### src/rtl/gates_pkg.sv
// Shared gate definitions: op codes and a width-agnostic bitwise gate evaluator.
// Callers zero-extend operands to GATE_MAX_W and truncate the result back to their own width.
package gates_pkg;

    localparam int OP_W       = 3;
    localparam int GATE_MAX_W = 64;

    localparam logic [OP_W-1:0] OP_AND    = 3'd0;
    localparam logic [OP_W-1:0] OP_OR     = 3'd1;
    localparam logic [OP_W-1:0] OP_XOR    = 3'd2;
    localparam logic [OP_W-1:0] OP_NAND   = 3'd3;
    localparam logic [OP_W-1:0] OP_NOR    = 3'd4;
    localparam logic [OP_W-1:0] OP_XNOR   = 3'd5;
    localparam logic [OP_W-1:0] OP_NOT_A  = 3'd6;
    localparam logic [OP_W-1:0] OP_PASS_A = 3'd7;

    function automatic logic [GATE_MAX_W-1:0] gate_eval(
        input logic [OP_W-1:0]       op,
        input logic [GATE_MAX_W-1:0] a,
        input logic [GATE_MAX_W-1:0] b
    );
        logic [GATE_MAX_W-1:0] y;
        y = '0;
        case (op)
            OP_AND:    y = a & b;
            OP_OR:     y = a | b;
            OP_XOR:    y = a ^ b;
            OP_NAND:   y = ~(a & b);
            OP_NOR:    y = ~(a | b);
            OP_XNOR:   y = ~(a ^ b);
            OP_NOT_A:  y = ~a;
            default:   y = a;
        endcase
        return y;
    endfunction

endpackage

### src/rtl/gate_fifo2.sv
// Two-entry FIFO with a registered head; the head reads all-zero whenever the FIFO is empty.
// Pushes while full and pops while empty are ignored.
module gate_fifo2 #(
    parameter int DW = 8
) (
    input  logic          clk,
    input  logic          rst,
    input  logic          push,
    input  logic [DW-1:0] din,
    input  logic          pop,
    output logic [DW-1:0] dout,
    output logic          full,
    output logic          empty
);

    logic [1:0]    count;
    logic [DW-1:0] head;
    logic [DW-1:0] tail;
    logic          do_push;
    logic          do_pop;

    assign do_push = push && (count != 2'd2);
    assign do_pop  = pop && (count != 2'd0);

    always_ff @(posedge clk or posedge rst) begin
        if (rst) begin
            count <= 2'd0;
            head  <= '0;
            tail  <= '0;
        end else begin
            case ({do_push, do_pop})
                2'b10: begin
                    if (count == 2'd0) head <= din;
                    else               tail <= din;
                    count <= count + 2'd1;
                end
                2'b01: begin
                    // Clear vacated slots so an empty FIFO presents zeros downstream.
                    head  <= (count == 2'd2) ? tail : '0;
                    tail  <= '0;
                    count <= count - 2'd1;
                end
                2'b11: head <= din;  // only reachable at occupancy 1
                default: ;
            endcase
        end
    end

    assign dout  = head;
    assign full  = (count == 2'd2);
    assign empty = (count == 2'd0);

endmodule

### src/rtl/gate_alu_pipe.sv
// Registered bitwise gate ALU with single-beat and burst-accumulate modes, decoupled by a 2-entry output FIFO.
// Valid/ready: a beat or result moves on the rising edge where valid && ready; in_ready depends only on registered FIFO state.
module gate_alu_pipe
    import gates_pkg::*;
#(
    parameter int WIDTH = 8,
    parameter int CNT_W = 4
) (
    input  logic             clk,
    input  logic             rst,
    input  logic             in_valid,
    output logic             in_ready,
    input  logic [WIDTH-1:0] in_a,
    input  logic [WIDTH-1:0] in_b,
    input  logic [OP_W-1:0]  in_op,
    input  logic             in_acc,
    input  logic             in_last,
    output logic             out_valid,
    input  logic             out_ready,
    output logic [WIDTH-1:0] out_y,
    output logic             out_zero,
    output logic [CNT_W-1:0] out_count
);

    localparam int DW = WIDTH + 1 + CNT_W;

    logic             burst_active;
    logic [OP_W-1:0]  acc_op;
    logic [WIDTH-1:0] acc_y;
    logic [CNT_W-1:0] acc_cnt;

    logic             fire;
    logic             unary;
    logic [WIDTH-1:0] first_y;
    logic [WIDTH-1:0] next_y;
    logic [CNT_W-1:0] next_cnt;
    logic             push;
    logic [WIDTH-1:0] push_y;
    logic [CNT_W-1:0] push_cnt;
    logic [DW-1:0]    fifo_dout;
    logic             fifo_full;
    logic             fifo_empty;

    assign fire = in_valid && in_ready;

    always_comb begin
        first_y  = WIDTH'(gate_eval(in_op, GATE_MAX_W'(in_a), GATE_MAX_W'(in_b)));
        // Unary ops use the new beat's operand rather than the running value.
        unary    = (acc_op == OP_NOT_A) || (acc_op == OP_PASS_A);
        next_y   = WIDTH'(gate_eval(acc_op, GATE_MAX_W'(unary ? in_a : acc_y), GATE_MAX_W'(in_a)));
        next_cnt = (acc_cnt == {CNT_W{1'b1}}) ? acc_cnt : acc_cnt + CNT_W'(1);
        push     = 1'b0;
        push_y   = first_y;
        push_cnt = CNT_W'(1);
        if (fire) begin
            if (!burst_active) begin
                push = !in_acc || in_last;
            end else if (in_last) begin
                push     = 1'b1;
                push_y   = next_y;
                push_cnt = next_cnt;
            end
        end
    end

    always_ff @(posedge clk or posedge rst) begin
        if (rst) begin
            burst_active <= 1'b0;
            acc_op       <= '0;
            acc_y        <= '0;
            acc_cnt      <= '0;
        end else if (fire) begin
            if (!burst_active) begin
                if (in_acc && !in_last) begin
                    burst_active <= 1'b1;
                    acc_op       <= in_op;
                    acc_y        <= first_y;
                    acc_cnt      <= CNT_W'(1);
                end
            end else if (in_last) begin
                burst_active <= 1'b0;
                acc_y        <= '0;
                acc_cnt      <= '0;
            end else begin
                acc_y   <= next_y;
                acc_cnt <= next_cnt;
            end
        end
    end

    gate_fifo2 #(.DW(DW)) u_fifo (
        .clk   (clk),
        .rst   (rst),
        .push  (push),
        .din   ({push_y, (push_y == '0), push_cnt}),
        .pop   (out_ready),
        .dout  (fifo_dout),
        .full  (fifo_full),
        .empty (fifo_empty)
    );

    assign in_ready  = !fifo_full;
    assign out_valid = !fifo_empty;
    assign out_y     = fifo_dout[DW-1 -: WIDTH];
    assign out_zero  = fifo_dout[CNT_W];
    assign out_count = fifo_dout[CNT_W-1:0];

endmodule

### config.mk
export PLATFORM = asap7
export DESIGN_NAME = gate_alu_pipe
export DESIGN_NICKNAME = d
export VERILOG_FILES = /design/src/rtl/gates_pkg.sv /design/src/rtl/gate_fifo2.sv /design/src/rtl/gate_alu_pipe.sv
export SDC_FILE = /design/constraint.sdc
export NUM_CORES = 1
export LEC_CHECK = 0
export ABC_AREA = 1
export ABC_CLOCK_PERIOD_IN_PS = 570
export BUFFER_PORTS_ARGS = -buffer_cell BUFx2_ASAP7_75t_R
export CORE_MARGIN = 3
export CORE_UTILIZATION = 66
export CORNER = BC
export CTS_CLUSTER_DIAMETER = 8
export DETAILED_ROUTE_END_ITERATION = 16
export PLACE_DENSITY = 0.94
export REMOVE_ABC_BUFFERS = 1
export SYNTH_ARGS = -nofsm -noshare
export SYNTH_HDL_FRONTEND = slang
export SYNTH_SLANG_ARGS = --single-unit
### constraint.sdc
# times in ps, capacitances in fF
create_clock -name clk -period 570 [get_ports clk]
set_input_delay 85.5 -clock clk [delete_from_list [all_inputs] [get_ports clk]]
set_output_delay 85.5 -clock clk [all_outputs]
set_load 1 [all_outputs]
### asap7_excerpts/config.mk
# Excerpt of asap7/config.mk
# A value set with ?= is a default, which the design's own settings replace.
export DONT_USE_CELLS          = *x1p*_ASAP7* *xp*_ASAP7*
export DONT_USE_CELLS          += SDF* ICG*
export IO_PLACER_H             ?= M4
export IO_PLACER_V             ?= M5
export PLACE_DENSITY ?= 0.60
export MIN_ROUTING_LAYER       ?= M2
export MIN_CLK_ROUTING_LAYER   ?= M4
export MAX_ROUTING_LAYER       ?= M7
### asap7_excerpts/tech.lef
# Excerpt of asap7/lef/asap7_tech_1x_201209.lef
LAYER M2
  TYPE ROUTING ;
  DIRECTION HORIZONTAL ;
  WIDTH 0.018 ;
  PITCH 0.045 0.036 ;
END M2
LAYER M3
  TYPE ROUTING ;
  DIRECTION VERTICAL ;
  PITCH 0.036 ;
  WIDTH 0.018 ;
END M3
LAYER M4
  TYPE ROUTING ;
  DIRECTION HORIZONTAL ;
  PITCH 0.048 ;
  WIDTH 0.024 ;
END M4
LAYER M5
  TYPE ROUTING ;
  DIRECTION VERTICAL ;
  PITCH 0.048 ;
  WIDTH 0.024 ;
END M5
LAYER M6
  TYPE ROUTING ;
  DIRECTION HORIZONTAL ;
  PITCH 0.064 ;
  WIDTH 0.032 ;
END M6
LAYER M7
  TYPE ROUTING ;
  DIRECTION VERTICAL ;
  PITCH 0.064 ;
  WIDTH 0.032 ;
  TYPE ROUTING ;
  DIRECTION VERTICAL ;
END M7
# Excerpt of asap7/lef/asap7sc7p5t_28_R_1x_220121a.lef
SITE asap7sc7p5t
  CLASS CORE ;
  SIZE 0.054 BY 0.270 ;
END asap7sc7p5t
### asap7_excerpts/setRC.tcl
# Excerpt of asap7/setRC.tcl
# kohm/um and fF/um, for estimates until the routed wires are extracted.
set_layer_rc -layer M2 -resistance 4.62311E-02 -capacitance 1.84542E-01
set_layer_rc -layer M3 -resistance 3.63251E-02 -capacitance 1.53955E-01
set_layer_rc -layer M4 -resistance 2.03083E-02 -capacitance 1.89434E-01
set_layer_rc -layer M5 -resistance 1.93005E-02 -capacitance 1.71593E-01
set_layer_rc -layer M6 -resistance 1.18619E-02 -capacitance 1.76146E-01
set_layer_rc -layer M7 -resistance 1.25311E-02 -capacitance 1.47030E-01
set_wire_rc -signal -resistance 3.23151E-02 -capacitance 1.73323E-01
set_wire_rc -clock -resistance 5.13971E-02 -capacitance 1.44549E-01
### asap7_excerpts/cells.lib
/* An excerpt, not the whole library; the values are those that the flow read. It holds, for a
   selection of cell families, the type with the most total area after synthesis (run 1). Some cells
   of the worst setup path after layout (run 1) are included. Some of that path's arcs have their
   delay table, in full. Units and nominal conditions, the same in each file, are given once.
   Everything else is left out. */
/* asap7/lib/NLDM/asap7sc7p5t_INVBUF_RVT_FF_nldm_220122.lib.gz */
library (asap7sc7p5t_INVBUF_RVT_FF_nldm_211120) {
  delay_model : table_lookup;
  capacitive_load_unit (1,ff);
  leakage_power_unit : "1pW";
  time_unit : "1ps";
  voltage_unit : "1V";
  nom_temperature : 0;
  nom_voltage : 0.77;
  operating_conditions (PVT_0P77V_0C) {
    process : 1;
    temperature : 0;
    voltage : 0.77;
  }
  lu_table_template (delay_template_7x7_x1) {
    variable_1 : input_net_transition;
    variable_2 : total_output_net_capacitance;
  }
  cell (INVx1_ASAP7_75t_R) {
    area : 0.04374;
    pin (Y) {
      direction : output;
      function : "!A";
      max_capacitance : 46.08;
      timing () {
        related_pin : "A";
        timing_sense : negative_unate;
        timing_type : combinational;
        cell_rise (delay_template_7x7_x1) {
          index_1 ("5, 10, 20, 40, 80, 160, 320");
          index_2 ("0.72, 1.44, 2.88, 5.76, 11.52, 23.04, 46.08");
          values ( \
            "5.14806, 7.10554, 10.9386, 18.4988, 33.611, 63.8098, 124.057", \
            "6.61307, 8.77241, 12.5882, 20.1878, 35.2695, 65.3812, 125.717", \
            "8.68634, 11.5546, 16.0743, 23.6779, 38.7117, 68.7532, 129.057", \
            "11.5826, 15.3862, 21.4407, 30.6086, 45.8807, 76.0423, 136.01", \
            "15.5679, 20.7902, 28.861, 41.2033, 59.6935, 89.9615, 149.886", \
            "21.3729, 28.3053, 39.0587, 55.8996, 80.5968, 117.616, 178.899", \
            "30.1036, 39.2435, 53.6985, 75.924, 109.691, 159.007, 233.942" \
          );
        }
      }
    }
    pin (A) {
      direction : input;
      capacitance : 0.683716;
    }
  }
}
/* asap7/lib/NLDM/asap7sc7p5t_OA_RVT_FF_nldm_211120.lib.gz */
library (asap7sc7p5t_OA_RVT_FF_nldm_211120) {
  cell (OAI21x1_ASAP7_75t_R) {
    area : 0.11664;
    leakage_power () {
      value : 91.5746;
    }
    pin (Y) {
      direction : output;
      function : "(!A1 * !A2) + (!B)";
      max_capacitance : 46.08;
    }
    pin (A1) {
      direction : input;
      capacitance : 1.23921;
    }
    pin (A2) {
      direction : input;
      capacitance : 1.07892;
    }
    pin (B) {
      direction : input;
      capacitance : 1.37889;
    }
  }
}
/* asap7/lib/NLDM/asap7sc7p5t_SIMPLE_RVT_FF_nldm_211120.lib.gz */
library (asap7sc7p5t_SIMPLE_RVT_FF_nldm_250407) {
  lu_table_template (delay_template_7x7) {
    variable_1 : input_net_transition;
    variable_2 : total_output_net_capacitance;
  }
  cell (NAND2x1_ASAP7_75t_R) {
    area : 0.08748;
    cell_leakage_power : 73.0228;
    leakage_power () {
      value : 73.0228;
    }
    pin (Y) {
      direction : output;
      function : "(!A) + (!B)";
      max_capacitance : 46.08;
    }
    pin (A) {
      direction : input;
      capacitance : 1.07898;
    }
    pin (B) {
      direction : input;
      capacitance : 1.08055;
    }
  }
  cell (NOR2x1_ASAP7_75t_R) {
    area : 0.08748;
    pin (Y) {
      direction : output;
      function : "(!A * !B)";
      max_capacitance : 46.08;
      timing () {
        related_pin : "A";
        timing_sense : negative_unate;
        timing_type : combinational;
        cell_fall (delay_template_7x7) {
          index_1 ("5, 10, 20, 40, 80, 160, 320");
          index_2 ("0.72, 1.44, 2.88, 5.76, 11.52, 23.04, 46.08");
          values ( \
            "6.96654, 8.75091, 12.1944, 18.948, 32.341, 59.0431, 112.399", \
            "8.47459, 10.2766, 13.7406, 20.5226, 33.9263, 60.629, 113.963", \
            "10.7685, 13.0528, 16.8839, 23.7075, 37.1277, 63.8568, 117.242", \
            "13.8616, 16.8677, 21.8466, 29.9675, 43.6113, 70.3589, 123.718", \
            "18.0619, 21.9238, 28.4973, 39.1519, 55.9191, 83.3349, 136.721", \
            "23.8376, 28.8276, 37.3514, 51.4132, 73.4674, 107.691, 162.808", \
            "31.9482, 38.4618, 49.5851, 67.7862, 96.8577, 141.957, 211.3" \
          );
        }
      }
    }
    pin (A) {
      direction : input;
      capacitance : 1.08944;
    }
    pin (B) {
      direction : input;
      capacitance : 1.10419;
    }
  }
}
/* asap7/lib/NLDM/asap7sc7p5t_SEQ_RVT_FF_nldm_220123.lib */
library (asap7sc7p5t_SEQ_RVT_FF_nldm_220123) {
  lu_table_template (delay_template_7x7) {
    variable_1 : input_net_transition;
    variable_2 : total_output_net_capacitance;
  }
  cell (DFFASRHQNx1_ASAP7_75t_R) {
    area : 0.37908;
    leakage_power () {
      value : 190.671;
    }
    pin (QN) {
      direction : output;
      function : "IQN";
      max_capacitance : 46.08;
      timing () {
        related_pin : "CLK";
        timing_sense : non_unate;
        timing_type : rising_edge;
        cell_fall (delay_template_7x7) {
          index_1 ("5, 10, 20, 40, 80, 160, 320");
          index_2 ("0.72, 1.44, 2.88, 5.76, 11.52, 23.04, 46.08");
          values ( \
            "36.5224, 40.4407, 46.7566, 56.3899, 71.9257, 99.6584, 153.253", \
            "38.0546, 41.9779, 48.2945, 57.9249, 73.4601, 101.169, 154.744", \
            "40.8568, 44.7739, 51.0991, 60.73, 76.2625, 103.966, 157.508", \
            "45.0069, 48.9207, 55.2367, 64.8754, 80.4174, 108.155, 161.747", \
            "50.5199, 54.4289, 60.7485, 70.3828, 85.9414, 113.695, 167.257", \
            "57.7569, 61.6462, 67.9493, 77.5765, 93.1119, 120.851, 174.49", \
            "66.8251, 70.6945, 76.9778, 86.5942, 102.135, 129.85, 183.41" \
          );
        }
      }
    }
    pin (CLK) {
      direction : input;
      capacitance : 0.503152;
    }
    pin (D) {
      direction : input;
      capacitance : 0.623429;
    }
    pin (RESETN) {
      direction : input;
      capacitance : 0.802909;
    }
    pin (SETN) {
      direction : input;
      capacitance : 1.16446;
    }
    ff (IQN,IQNN) {
      clear : "!SETN";
      clocked_on : "CLK";
      next_state : "!D";
      preset : "!RESETN";
    }
  }
}
======== Cells and area after synthesis (run 1), for the excerpt's cell types ========
cells by type
  cell type         number  area of all instances (µm²)
  DFFASRHQNx1       44      16.680
  OAI21x1           51      5.949
  NAND2x1           64      5.599
  NOR2x1            61      5.336
  INVx1             77      3.368
  other types (29)  244     26.623
  total             541     63.554

======== Cell delays on the worst setup path of the routed design (run 1) ========
Loads are pin plus wire capacitance. Wire resistance can move a delay away from a plain table lookup.
launch
  path type ............................... register to register
  launch clock arrival .................... 42.1 ps
arc by arc
  cell type    pins       edges         wire delay to the input (ps)  slew at the input (ps)  load capacitance (fF)  cell delay (ps)
  DFFASRHQNx1  CLK to QN  rise to fall  0.0                           33.2                    7.54                   67.7
  NOR2x1       A to Y     fall to rise  0.4                           51.4                    11.13                  44.0
  NOR2x1       A to Y     rise to fall  0.5                           73.9                    1.54                   21.5
  AND2x2       B to Y     fall to fall  0.1                           24.3                    3.85                   23.2
  AO21x1       A1 to Y    fall to fall  0.3                           13.7                    12.67                  45.1
  INVx1        A to Y     fall to rise  1.1                           68.9                    17.25                  70.1
  NOR2x1       A to Y     rise to fall  1.7                           115.0                   1.51                   25.3
  AOI22x1      A2 to Y    fall to rise  0.1                           29.5                    0.67                   13.8
at the end point
  arrival time ............................ 357.1 ps
  data required time ...................... 598.4 ps
  setup slack ............................. 241.3 ps

==> results of run 1 <==
==> where the power goes <==
part,internal [mW],switching (mW)
Clock,0.0160,0.0434
Sequential,0.198,0.0645
Combinational,0.244,0.359
Total,0.458,0.467
==> area by class of cell <==
class,count,area (um2),share of cell area [%]
Inverter,89,4.16,6.07
Clock buffer,5,0.365,0.532
Clock inverter,3,0.262,0.383
Tap cell,70,2.04,2.98
Sequential cell,44,16.7,24.4
Tie cell,44,1.92,2.81
Timing Repair Buffer,40,2.93,4.28
Multi-Input combinational cell,385,40.1,58.6
==> stage by stage <==
stage / instances / hold slack [ps] / total power [mW] / setup slack [ps] / instance area, um2
2_1_floorplan: 562 / 38.3 / 0.770 / 267 / 62.9
3_3_place_gp: 672 / 39.8 / 0.849 / 229 / 67.8
3_5_place_dp: 672 / 39.9 / 0.865 / 223 / 67.8
4_1_cts: 680 / 40.2 / 0.923 / 247 / 68.5
5_1_grt: 680 / 41.7 / 0.957 / 231 / 68.5
6_report: 680 / 40.0 / 0.925 / 241 / 68.5
==> sequential cells by signal, summed over array words and instances, names as in the netlist <==
signal        count
burst_active      1
acc_y             8
acc_op            3
acc_cnt           4
u_fifo.count      2
u_fifo.dout      13
u_fifo.tail      13
==> worst max-delay path: cells and delay by family, from the launching register on <==
kind | cells | cell delay (ps)
compound gates | 2 | 59
buf+inv | 1 | 70
flops | 1 | 68
simple gates | 4 | 114
==> path summary, 6_finish.rpt <==
check / to / startpoint / slack (ps) / depth (start not counted)
min in group asynchronous: acc_cnt[0]$_DFFE_PP0P_ / rst / 67 / 3
hold / removal: u_fifo.dout[8]$_DFFE_PP0P_ / u_fifo.dout[8]$_DFFE_PP0P_ / 40 / 1
max in group asynchronous: acc_y[4]$_DFFE_PP0P_ / rst / 471 / 3
hold reg to reg: u_fifo.dout[8]$_DFFE_PP0P_ / u_fifo.dout[8]$_DFFE_PP0P_ / 40 / 1
setup reg to reg: u_fifo.dout[8]$_DFFE_PP0P_ / burst_active$_DFFE_PP0P_ / 241 / 7
setup / recovery: u_fifo.dout[8]$_DFFE_PP0P_ / burst_active$_DFFE_PP0P_ / 241 / 7
==> kinds of logic after synthesis <==
kind of cell    Yosys count
flops                    44
other cells               1
compound gates          184
simple gates            198
buf+inv                 111
xor+xnor                  3
==> cells in the final DEF (no fill, tap or decap) <==
| cell | count |
|---|---|
| NAND2x2 | 4 |
| AOI21x1 | 36 |
| NOR2x2 | 5 |
| OR4x1 | 2 |
| AND3x2 | 2 |
| AO21x1 | 43 |
| INVx3 | 3 |
| OAI21x1 | 51 |
| NOR3x1 | 5 |
| INVx5 | 1 |
| AND4x1 | 1 |
| AOI211x1 | 3 |
| OAI22x1 | 2 |
| OA22x2 | 3 |
| INVx4 | 3 |
| TIEHIx1 | 44 |
| NAND3x1 | 12 |
| INVx1 | 77 |
| BUFx3 | 1 |
| NOR2x1 | 61 |
| INVx2 | 8 |
| BUFx2 | 44 |
| OA211x2 | 1 |
| AND3x1 | 12 |
| AOI22x1 | 11 |
| XOR2x2 | 3 |
| DFFASRHQNx1 | 44 |
| AND2x2 | 26 |
| OA21x2 | 34 |
| OR3x1 | 2 |
| NAND2x1 | 64 |
| AND2x4 | 2 |
==> per-layer routing <==
layer | wire (um) | up-vias
M7 | 0 | -
M6 | 0 | 0
M5 | 88 | 0
M4 | 170 | 74
M3 | 701 | 397
M2 | 411 | 2631
M1 | - | 1845
==> impl_metrics.yaml, run 1 <==
status:
  status: "finished, final reports clean"
timing:
  hold_viol: 0
  fin_crit_ps: 329
  fmax_ghz: 3.04
  final_max_slew_viol_count: 0
  setup_viol: 0
  tns_ps: 0
  period_share_pct: 57.7
  tightest_slew_ps: 115
  rsz0062_at_grt: "false"
  maxSlewHeadroom_pct: 64.0
  clock_skew_ps: 3.81
yosys:
  synth_area_leaders: "DFFASRHQNx1, OAI21x1, NAND2x1, NOR2x1, AOI21x1"
  yosysWarnings: 1
  synth_comb_area_leader: "compound AO/OA/AOI/OAI gates"
  synth-seq-cells: 44
  yosys.area_share.simple_pct: 30.3
  avgSynthCellArea_um2: 0.117
  async_flop_share_pct: 100
  ys_types: 34
  synth_common_cells: "INVx1, NAND2x1, NOR2x1, OAI21x1, DFFASRHQNx1"
  synth_xor_area_share_pct: 0.757
  synth_fa_ha_area_share_pct: 0
  synth_ff_type: "DFFASRHQNx1"
  synthCells: 541
  synth_compound_gate_area_share_pct: 32.0
  seq_area_frac_synth_pct: 26.2
  synth_top_area_share_pct: 26.2
  synth.most_common_cell: "INVx1"
  syn_area_um2: 63.6
  synth_largest_area_cell: "DFFASRHQNx1"
floorplanning:
  ios: 40
  num_rows: 35
  die_x_um: 15.8
  dieArea_um2: 250
  core_um2: 92.4
  start_util_pct: 68.8
  die_y_um: 15.8
place:
  port_buffers: 39
  place_hpwl_mm: 1.13
  gp_congestion: 0.561
clocking:
  ctsLongestPathBuffers: 2
  htreeDepth: 2
  numCtsBuffers: 5
  cts_hold_buf: 0
  clock_latency_ps: 43
  cts-root-buf: "BUFx2"
  clock_sinks: 44
  clk_pin_slew_ps: 33
  cts_setup_buffers: 0
  post_cts_resize_count: 0
  cts_tree: "built"
critical_path:
  crit_path_start_kind: "register"
  cp_data_arrival_time_ps: 357
  worstPathRequired_ps: 598
  cp_cell_sequence: "NOR2x1, NOR2x1, AND2x2, AO21x1, INVx1, NOR2x1, AOI22x1"
  critical_path.max_fanout: 14
  cp_slowest_cell: "INVx1"
  worstSetupEndpointType: "register"
  path_class: "reg2reg"
  path_common_cell: "NOR2x1"
  cp_slowest_stage_delay_ps: 70
hold_path:
  hp-class: "reg2reg"
global_routing:
  use_m4_pct: 1.45
  grt_max_degree: 45
  grt_overflow_total: 0
  grtUsageTotal_pct: 6.51
  use_m3_pct: 13.8
  grt_use_m2_pct: 13.6
  busiest_layer: "M3"
  grt_pass1_wl_mm: 2.16
  first_global_vias: 4574
final_layout:
  fillers: 449
  layout.nets: 634
  final_core_util_pct: 74.1
  diodes: 0
  drive_gt1_share_pct: 23.0
  syn_to_final_growth_pct: 7.73
detailed_routing:
  wl_per_cell_um: 2.02
  via_per_inst: 7.28
  drtPass1Iterations: 4
  wirelength_mm: 1.37
  vias: 4947
  drcViolationCount: 0
  drt_iter0_markers: 97
  antenna_left: 0
pwr:
  p_per_area_nw_per_um2: 13500
  leakagePower_nw: 35.4
  ir_worst_vdd_v: 0.00529
job:
  drv_cap: 0
(Power assumes the default switching activity.)
==> run 2, diff against run 1 <==
--- a/config.mk
+++ b/config.mk
@@ -6,14 +6,14 @@
 export NUM_CORES = 1
 export LEC_CHECK = 0
 export ABC_AREA = 1
-export ABC_CLOCK_PERIOD_IN_PS = 570
+export ABC_CLOCK_PERIOD_IN_PS = 343
 export BUFFER_PORTS_ARGS = -buffer_cell BUFx2_ASAP7_75t_R
 export CORE_MARGIN = 3
-export CORE_UTILIZATION = 66
+export CORE_UTILIZATION = 61
 export CORNER = BC
 export CTS_CLUSTER_DIAMETER = 8
 export DETAILED_ROUTE_END_ITERATION = 16
-export PLACE_DENSITY = 0.94
+export PLACE_DENSITY = 0.89
 export REMOVE_ABC_BUFFERS = 1
 export SYNTH_ARGS = -nofsm -noshare
 export SYNTH_HDL_FRONTEND = slang
==> constraint.sdc (replaced) <==
# times in ps, capacitances in fF
create_clock -name clk -period 343 [get_ports clk]
set_input_delay 51.45 -clock clk [delete_from_list [all_inputs] [get_ports clk]]
set_output_delay 51.45 -clock clk [all_outputs]
set_load 1 [all_outputs]
==> impl_metrics.yaml, run 2 (same netlist as run 1, synthesis figures left out) <==
status:
  status: "finished, final reports clean"
final_layout:
  drive_gt1_share_pct: 23.8
  layout.nets: 641
  final_cells: 689
  fin_area_um2: 69.1
  diodes: 0
  syn_to_final_growth_pct: 8.79
  final_core_util_pct: 70.1
  final_common_cell: "INVx1"
  final_cell_mix: "INVx1, NAND2x1, NOR2x1"
floorplanning:
  die_x_um: 16.2
  ios: 40
  start_util_pct: 64.4
  core_um2: 98.7
  dieArea_um2: 263
  die_y_um: 16.2
  num_rows: 36
timing:
  tightest_slew_ps: 146
  final_max_slew_viol_count: 0
  hold_ws_ps: 29.8
  fin_crit_ps: 275
  tns_ps: 0
  fmax_ghz: 3.63
  postLayoutSetupSlackWorst_ps: 67.6
  maxSlewHeadroom_pct: 54.3
  period_share_pct: 80.3
  clock_skew_ps: 5.84
  setup_viol: 0
  hold_viol: 0
  rsz0062_at_grt: "false"
clocking:
  clock_sinks: 44
  ctsLongestPathBuffers: 2
  numCtsBuffers: 5
  htreeDepth: 2
  post_cts_resize_count: 0
  clock_latency_ps: 44
  cts_tree: "built"
  cts_hold_buf: 0
  clk_pin_slew_ps: 35
  cts-root-buf: "BUFx2"
  cts_setup_buffers: 0
critical_path:
  critPathBufInv: 2
  worstPathRequired_ps: 372
  cp_data_arrival_time_ps: 304
  cp_cell_sequence: "INVx2, NOR2x2, INVx3, AND2x2, AND2x2, NOR2x2, NOR2x2, NOR2x2, NAND2x1, OA21x2"
  path_common_cell: "NOR2x2"
  cp_slowest_cell: "DFFASRHQNx1"
  cp_slowest_stage_delay_ps: 61
  path_class: "reg2reg"
  worstSetupEndpointType: "register"
  path_delay_family: "simple AND/OR/NAND/NOR gates"
  critical_path.max_fanout: 23
  crit_path_start_kind: "register"
pwr:
  p_per_area_nw_per_um2: 22500
  leakagePower_nw: 35.9
  power_mw: 1.55
  ir_worst_vdd_v: 0.00982
place:
  gp_congestion: 0.628
  place_hpwl_mm: 1.16
  port_buffers: 39
  place_inst: 681
  post_dp_cell_area_um2: 68.5
  dp_worst_setup_slack_ps: 71.1
job:
  drv_cap: 0
global_routing:
  first_global_vias: 4550
  grt_pass1_wl_mm: 2.25
  grt_overflow_total: 0
  grt_max_degree: 24
  grtUsageTotal_pct: 6.44
detailed_routing:
  drcViolationCount: 0
  drt_iter0_markers: 80
  via_per_inst: 7.14
  vias: 4917
  antenna_left: 0
  wirelength_mm: 1.42
  wl_per_cell_um: 2.06
  drtPass1Iterations: 4
hold_path:
  hp-class: "in2reg"
[run 2: changes by cell type in the layout (fill, tap and decap cells not counted), sizes merged]
cell / change
BUF: +7
[run 2: final cells by class]
type                            instances  area, um2
Sequential cell                        44       16.7
Fill cell                             514       29.5
Multi-Input combinational cell        385       40.1
Clock buffer                            5      0.365
Timing Repair Buffer                   47       3.54
Clock inverter                          3      0.262
Inverter                               89       4.16
Tie cell                               44       1.92
Tap cell                               72       2.10
[run 2: power by group]
group	switching (mW)	internal (mW)
sequential	0.0897	0.330
clock	0.0719	0.0264
combinational	0.618	0.417
[run 2: worst min-delay path, stage by stage]
cell and delay (ps):
BUFx2 12, INVx1 8, NAND2x1 10, AOI22x1 8
[run 2: routing by layer]
metal  wire, um  vias to the layer above  track usage, %
M4          155                       54            1.20
M2          477                     2652            14.2
M3          699                      352            13.2
M1            -                     1859               -
M7            0                        -               0
M5           87                        0            2.48
M6            0                        0               0
[run 2: worst paths after layout]
check | to | start | slack (ps) | cells past startpoint
min | acc_cnt[0]$_DFFE_PP0P_ | in_last | 30 | 4
max | u_fifo.tail[6]$_DFFE_PP0P_ | u_fifo.count[0]$_DFFE_PP0P_ | 68 | 10
min in group asynchronous | acc_cnt[2]$_DFFE_PP0P_ | rst | 40 | 2
max in group asynchronous | u_fifo.dout[6]$_DFFE_PP0P_ | rst | 223 | 3
min reg2reg | u_fifo.dout[3]$_DFFE_PP0P_ | u_fifo.dout[3]$_DFFE_PP0P_ | 41 | 1
max reg2reg | u_fifo.tail[6]$_DFFE_PP0P_ | u_fifo.count[0]$_DFFE_PP0P_ | 68 | 10
==> run 3, diff against run 2 <==
--- a/config.mk
+++ b/config.mk
@@ -6,14 +6,14 @@
 export NUM_CORES = 1
 export LEC_CHECK = 0
 export ABC_AREA = 1
-export ABC_CLOCK_PERIOD_IN_PS = 343
+export ABC_CLOCK_PERIOD_IN_PS = 220
 export BUFFER_PORTS_ARGS = -buffer_cell BUFx2_ASAP7_75t_R
 export CORE_MARGIN = 3
-export CORE_UTILIZATION = 61
+export CORE_UTILIZATION = 55
 export CORNER = BC
 export CTS_CLUSTER_DIAMETER = 8
 export DETAILED_ROUTE_END_ITERATION = 16
-export PLACE_DENSITY = 0.89
+export PLACE_DENSITY = 0.85
 export REMOVE_ABC_BUFFERS = 1
 export SYNTH_ARGS = -nofsm -noshare
 export SYNTH_HDL_FRONTEND = slang
==> constraint.sdc (replaced) <==
# times in ps, capacitances in fF
create_clock -name clk -period 220 [get_ports clk]
set_input_delay 33 -clock clk [delete_from_list [all_inputs] [get_ports clk]]
set_output_delay 33 -clock clk [all_outputs]
set_load 1 [all_outputs]
==> impl_metrics.yaml, run 3 (same netlist as run 1, synthesis figures left out) <==
critical_path:
  crit_path_start_kind: "register"
  r2r_start: "acc_op[2]$_DFFE_PP0P_"
  rrSetupSlack_ps: -21
  worstSetupEndpointType: "register"
  crit_end: "u_fifo.tail[12]$_DFFE_PP0P_"
  cp_cell_sequence: "INVx2, BUFx6f, NAND3x1, BUFx6f, AOI21x1, NOR2x1, NAND3x1, OAI21x1, AO21x1, NAND2x1, OA21x2"
  cp_data_arrival_time_ps: 272
  cp_slowest_stage_delay_ps: 62
  critical_path.max_fanout: 5
  timing.rr.end: "u_fifo.tail[12]$_DFFE_PP0P_"
  critPathBufInv: 3
  path_delay_family: "compound AO/OA/AOI/OAI gates"
  path_depth: 11
  crit_path_start: "acc_op[2]$_DFFE_PP0P_"
  path_class: "reg2reg"
  worstPathRequired_ps: 251
  rr_worst_depth: 11
  cp_slowest_cell: "DFFASRHQNx1"
timing:
  hold_viol: 0
  maxSlewHeadroom_pct: 62.8
  tns_ps: -234
  clock_skew_ps: 4.16
  setup_viol: 23
  postLayoutSetupSlackWorst_ps: -21.1
  final_max_slew_viol_count: 0
  fmax_ghz: 4.15
  period_share_pct: 110
  rsz0062_at_grt: "true"
  tightest_slew_ps: 119
  fin_crit_ps: 241
pwr:
  leakagePower_nw: 44.5
  p_per_area_nw_per_um2: 36000
  power_mw: 2.81
  ir_worst_vdd_v: 0.0177
global_routing:
  grt_pass1_wl_mm: 2.35
  first_global_vias: 4860
  grt_max_degree: 45
  grtUsageTotal_pct: 6.24
  grt_overflow_total: 0
floorplanning:
  ios: 40
  die_x_um: 16.7
  num_rows: 38
  start_util_pct: 57.9
  core_um2: 110
  dieArea_um2: 281
  die_y_um: 16.7
place:
  gp_congestion: 0.557
  port_buffers: 39
  place_hpwl_mm: 1.21
  place_inst: 760
  dp_worst_setup_slack_ps: -15.1
detailed_routing:
  vias: 5187
  antenna_left: 0
  drcViolationCount: 0
  drtPass1Iterations: 4
  via_per_inst: 6.63
  drt_iter0_markers: 111
  wl_per_cell_um: 1.93
  wirelength_mm: 1.51
clocking:
  htreeDepth: 2
  cts_tree: "built"
  clk_pin_slew_ps: 22
  numCtsBuffers: 5
  ctsLongestPathBuffers: 2
  clock_latency_ps: 45
  cts-root-buf: "BUFx4"
  cts_hold_buf: 0
  clock_sinks: 44
final_layout:
  fillers: 551
  syn_to_final_growth_pct: 23.0
  layout.nets: 730
  final_common_cell: "BUFx3"
  diodes: 0
  final_cell_mix: "BUFx3, INVx1, NAND2x1"
  final_cells: 782
  drive_gt1_share_pct: 34.4
  final_core_util_pct: 71.3
status:
  status: "finished, violations left"
  violations: "setup timing"
job:
  drv_cap: 0
hold_path:
  hp-class: "in2async"
run 3: through the flow:
stage | hold slack [ps] | instance area [um2]
4_1_cts | 15.1 | 77.4
5_1_grt | 15.0 | 78.2
3_3_place_gp | 39.5 | 75.7
2_1_floorplan | 35.9 | 62.9
3_5_place_dp | 39.4 | 75.7
6_report | 10.7 | 78.2
run 3: power breakdown:
part	switching (mW)	internal, mW	total (mW)
sequential	0.121	0.514	0.635
combinational	1.06	0.943	2.00
clock	0.114	0.0641	0.178
total	1.29	1.52	2.81
run 3: metal layers:
metal	up-vias	wire, um	GRT usage, %
M1	2037	-	-
M2	2787	495	13.1
M4	46	167	1.61
M5	0	53	1.50
M3	317	793	13.7
M7	-	0	0
M6	0	0	0
run 3: layout make-up:
class | instances | area [um2] | area share, %
Clock inverter | 3 | 0.262 | 0.336
Multi-Input combinational cell | 385 | 40.3 | 51.6
Clock buffer | 5 | 0.510 | 0.653
Timing Repair Buffer | 136 | 12.1 | 15.5
Inverter | 89 | 4.18 | 5.35
Tap cell | 76 | 2.22 | 2.83
Sequential cell | 44 | 16.7 | 21.3
Tie cell | 44 | 1.92 | 2.46
run 3: worst reg2reg max path: stages (launching register included):
cell	delay (ps)
DFFASRHQNx1	62
INVx2	17
BUFx6f	17
NAND3x1	12
BUFx6f	18
AOI21x1	11
NOR2x1	12
NAND3x1	17
OAI21x1	13
AO21x1	23
NAND2x1	10
OA21x2	17
run 3: timing repair:
action	4_1_cts	5_1_grt
setup buffers	8	6
gates resized for setup	4	4
pin swaps	15	13
endpoints found under the setup margin	20	27
run 3: worst min-delay path by stage:
stage	endpoint	slack, ps	depth (start not counted)
floorplan	acc_op[0]$_DFFE_PP0P_	36	1
global placement	u_fifo.dout[5]$_DFFE_PP0P_	39	1
detailed placement	u_fifo.dout[9]$_DFFE_PP0P_	39	1
CTS	acc_cnt[0]$_DFFE_PP0P_	15	4
global route	acc_y[6]$_DFFE_PP0P_	15	3
finish	acc_y[1]$_DFFE_PP0P_	11	3
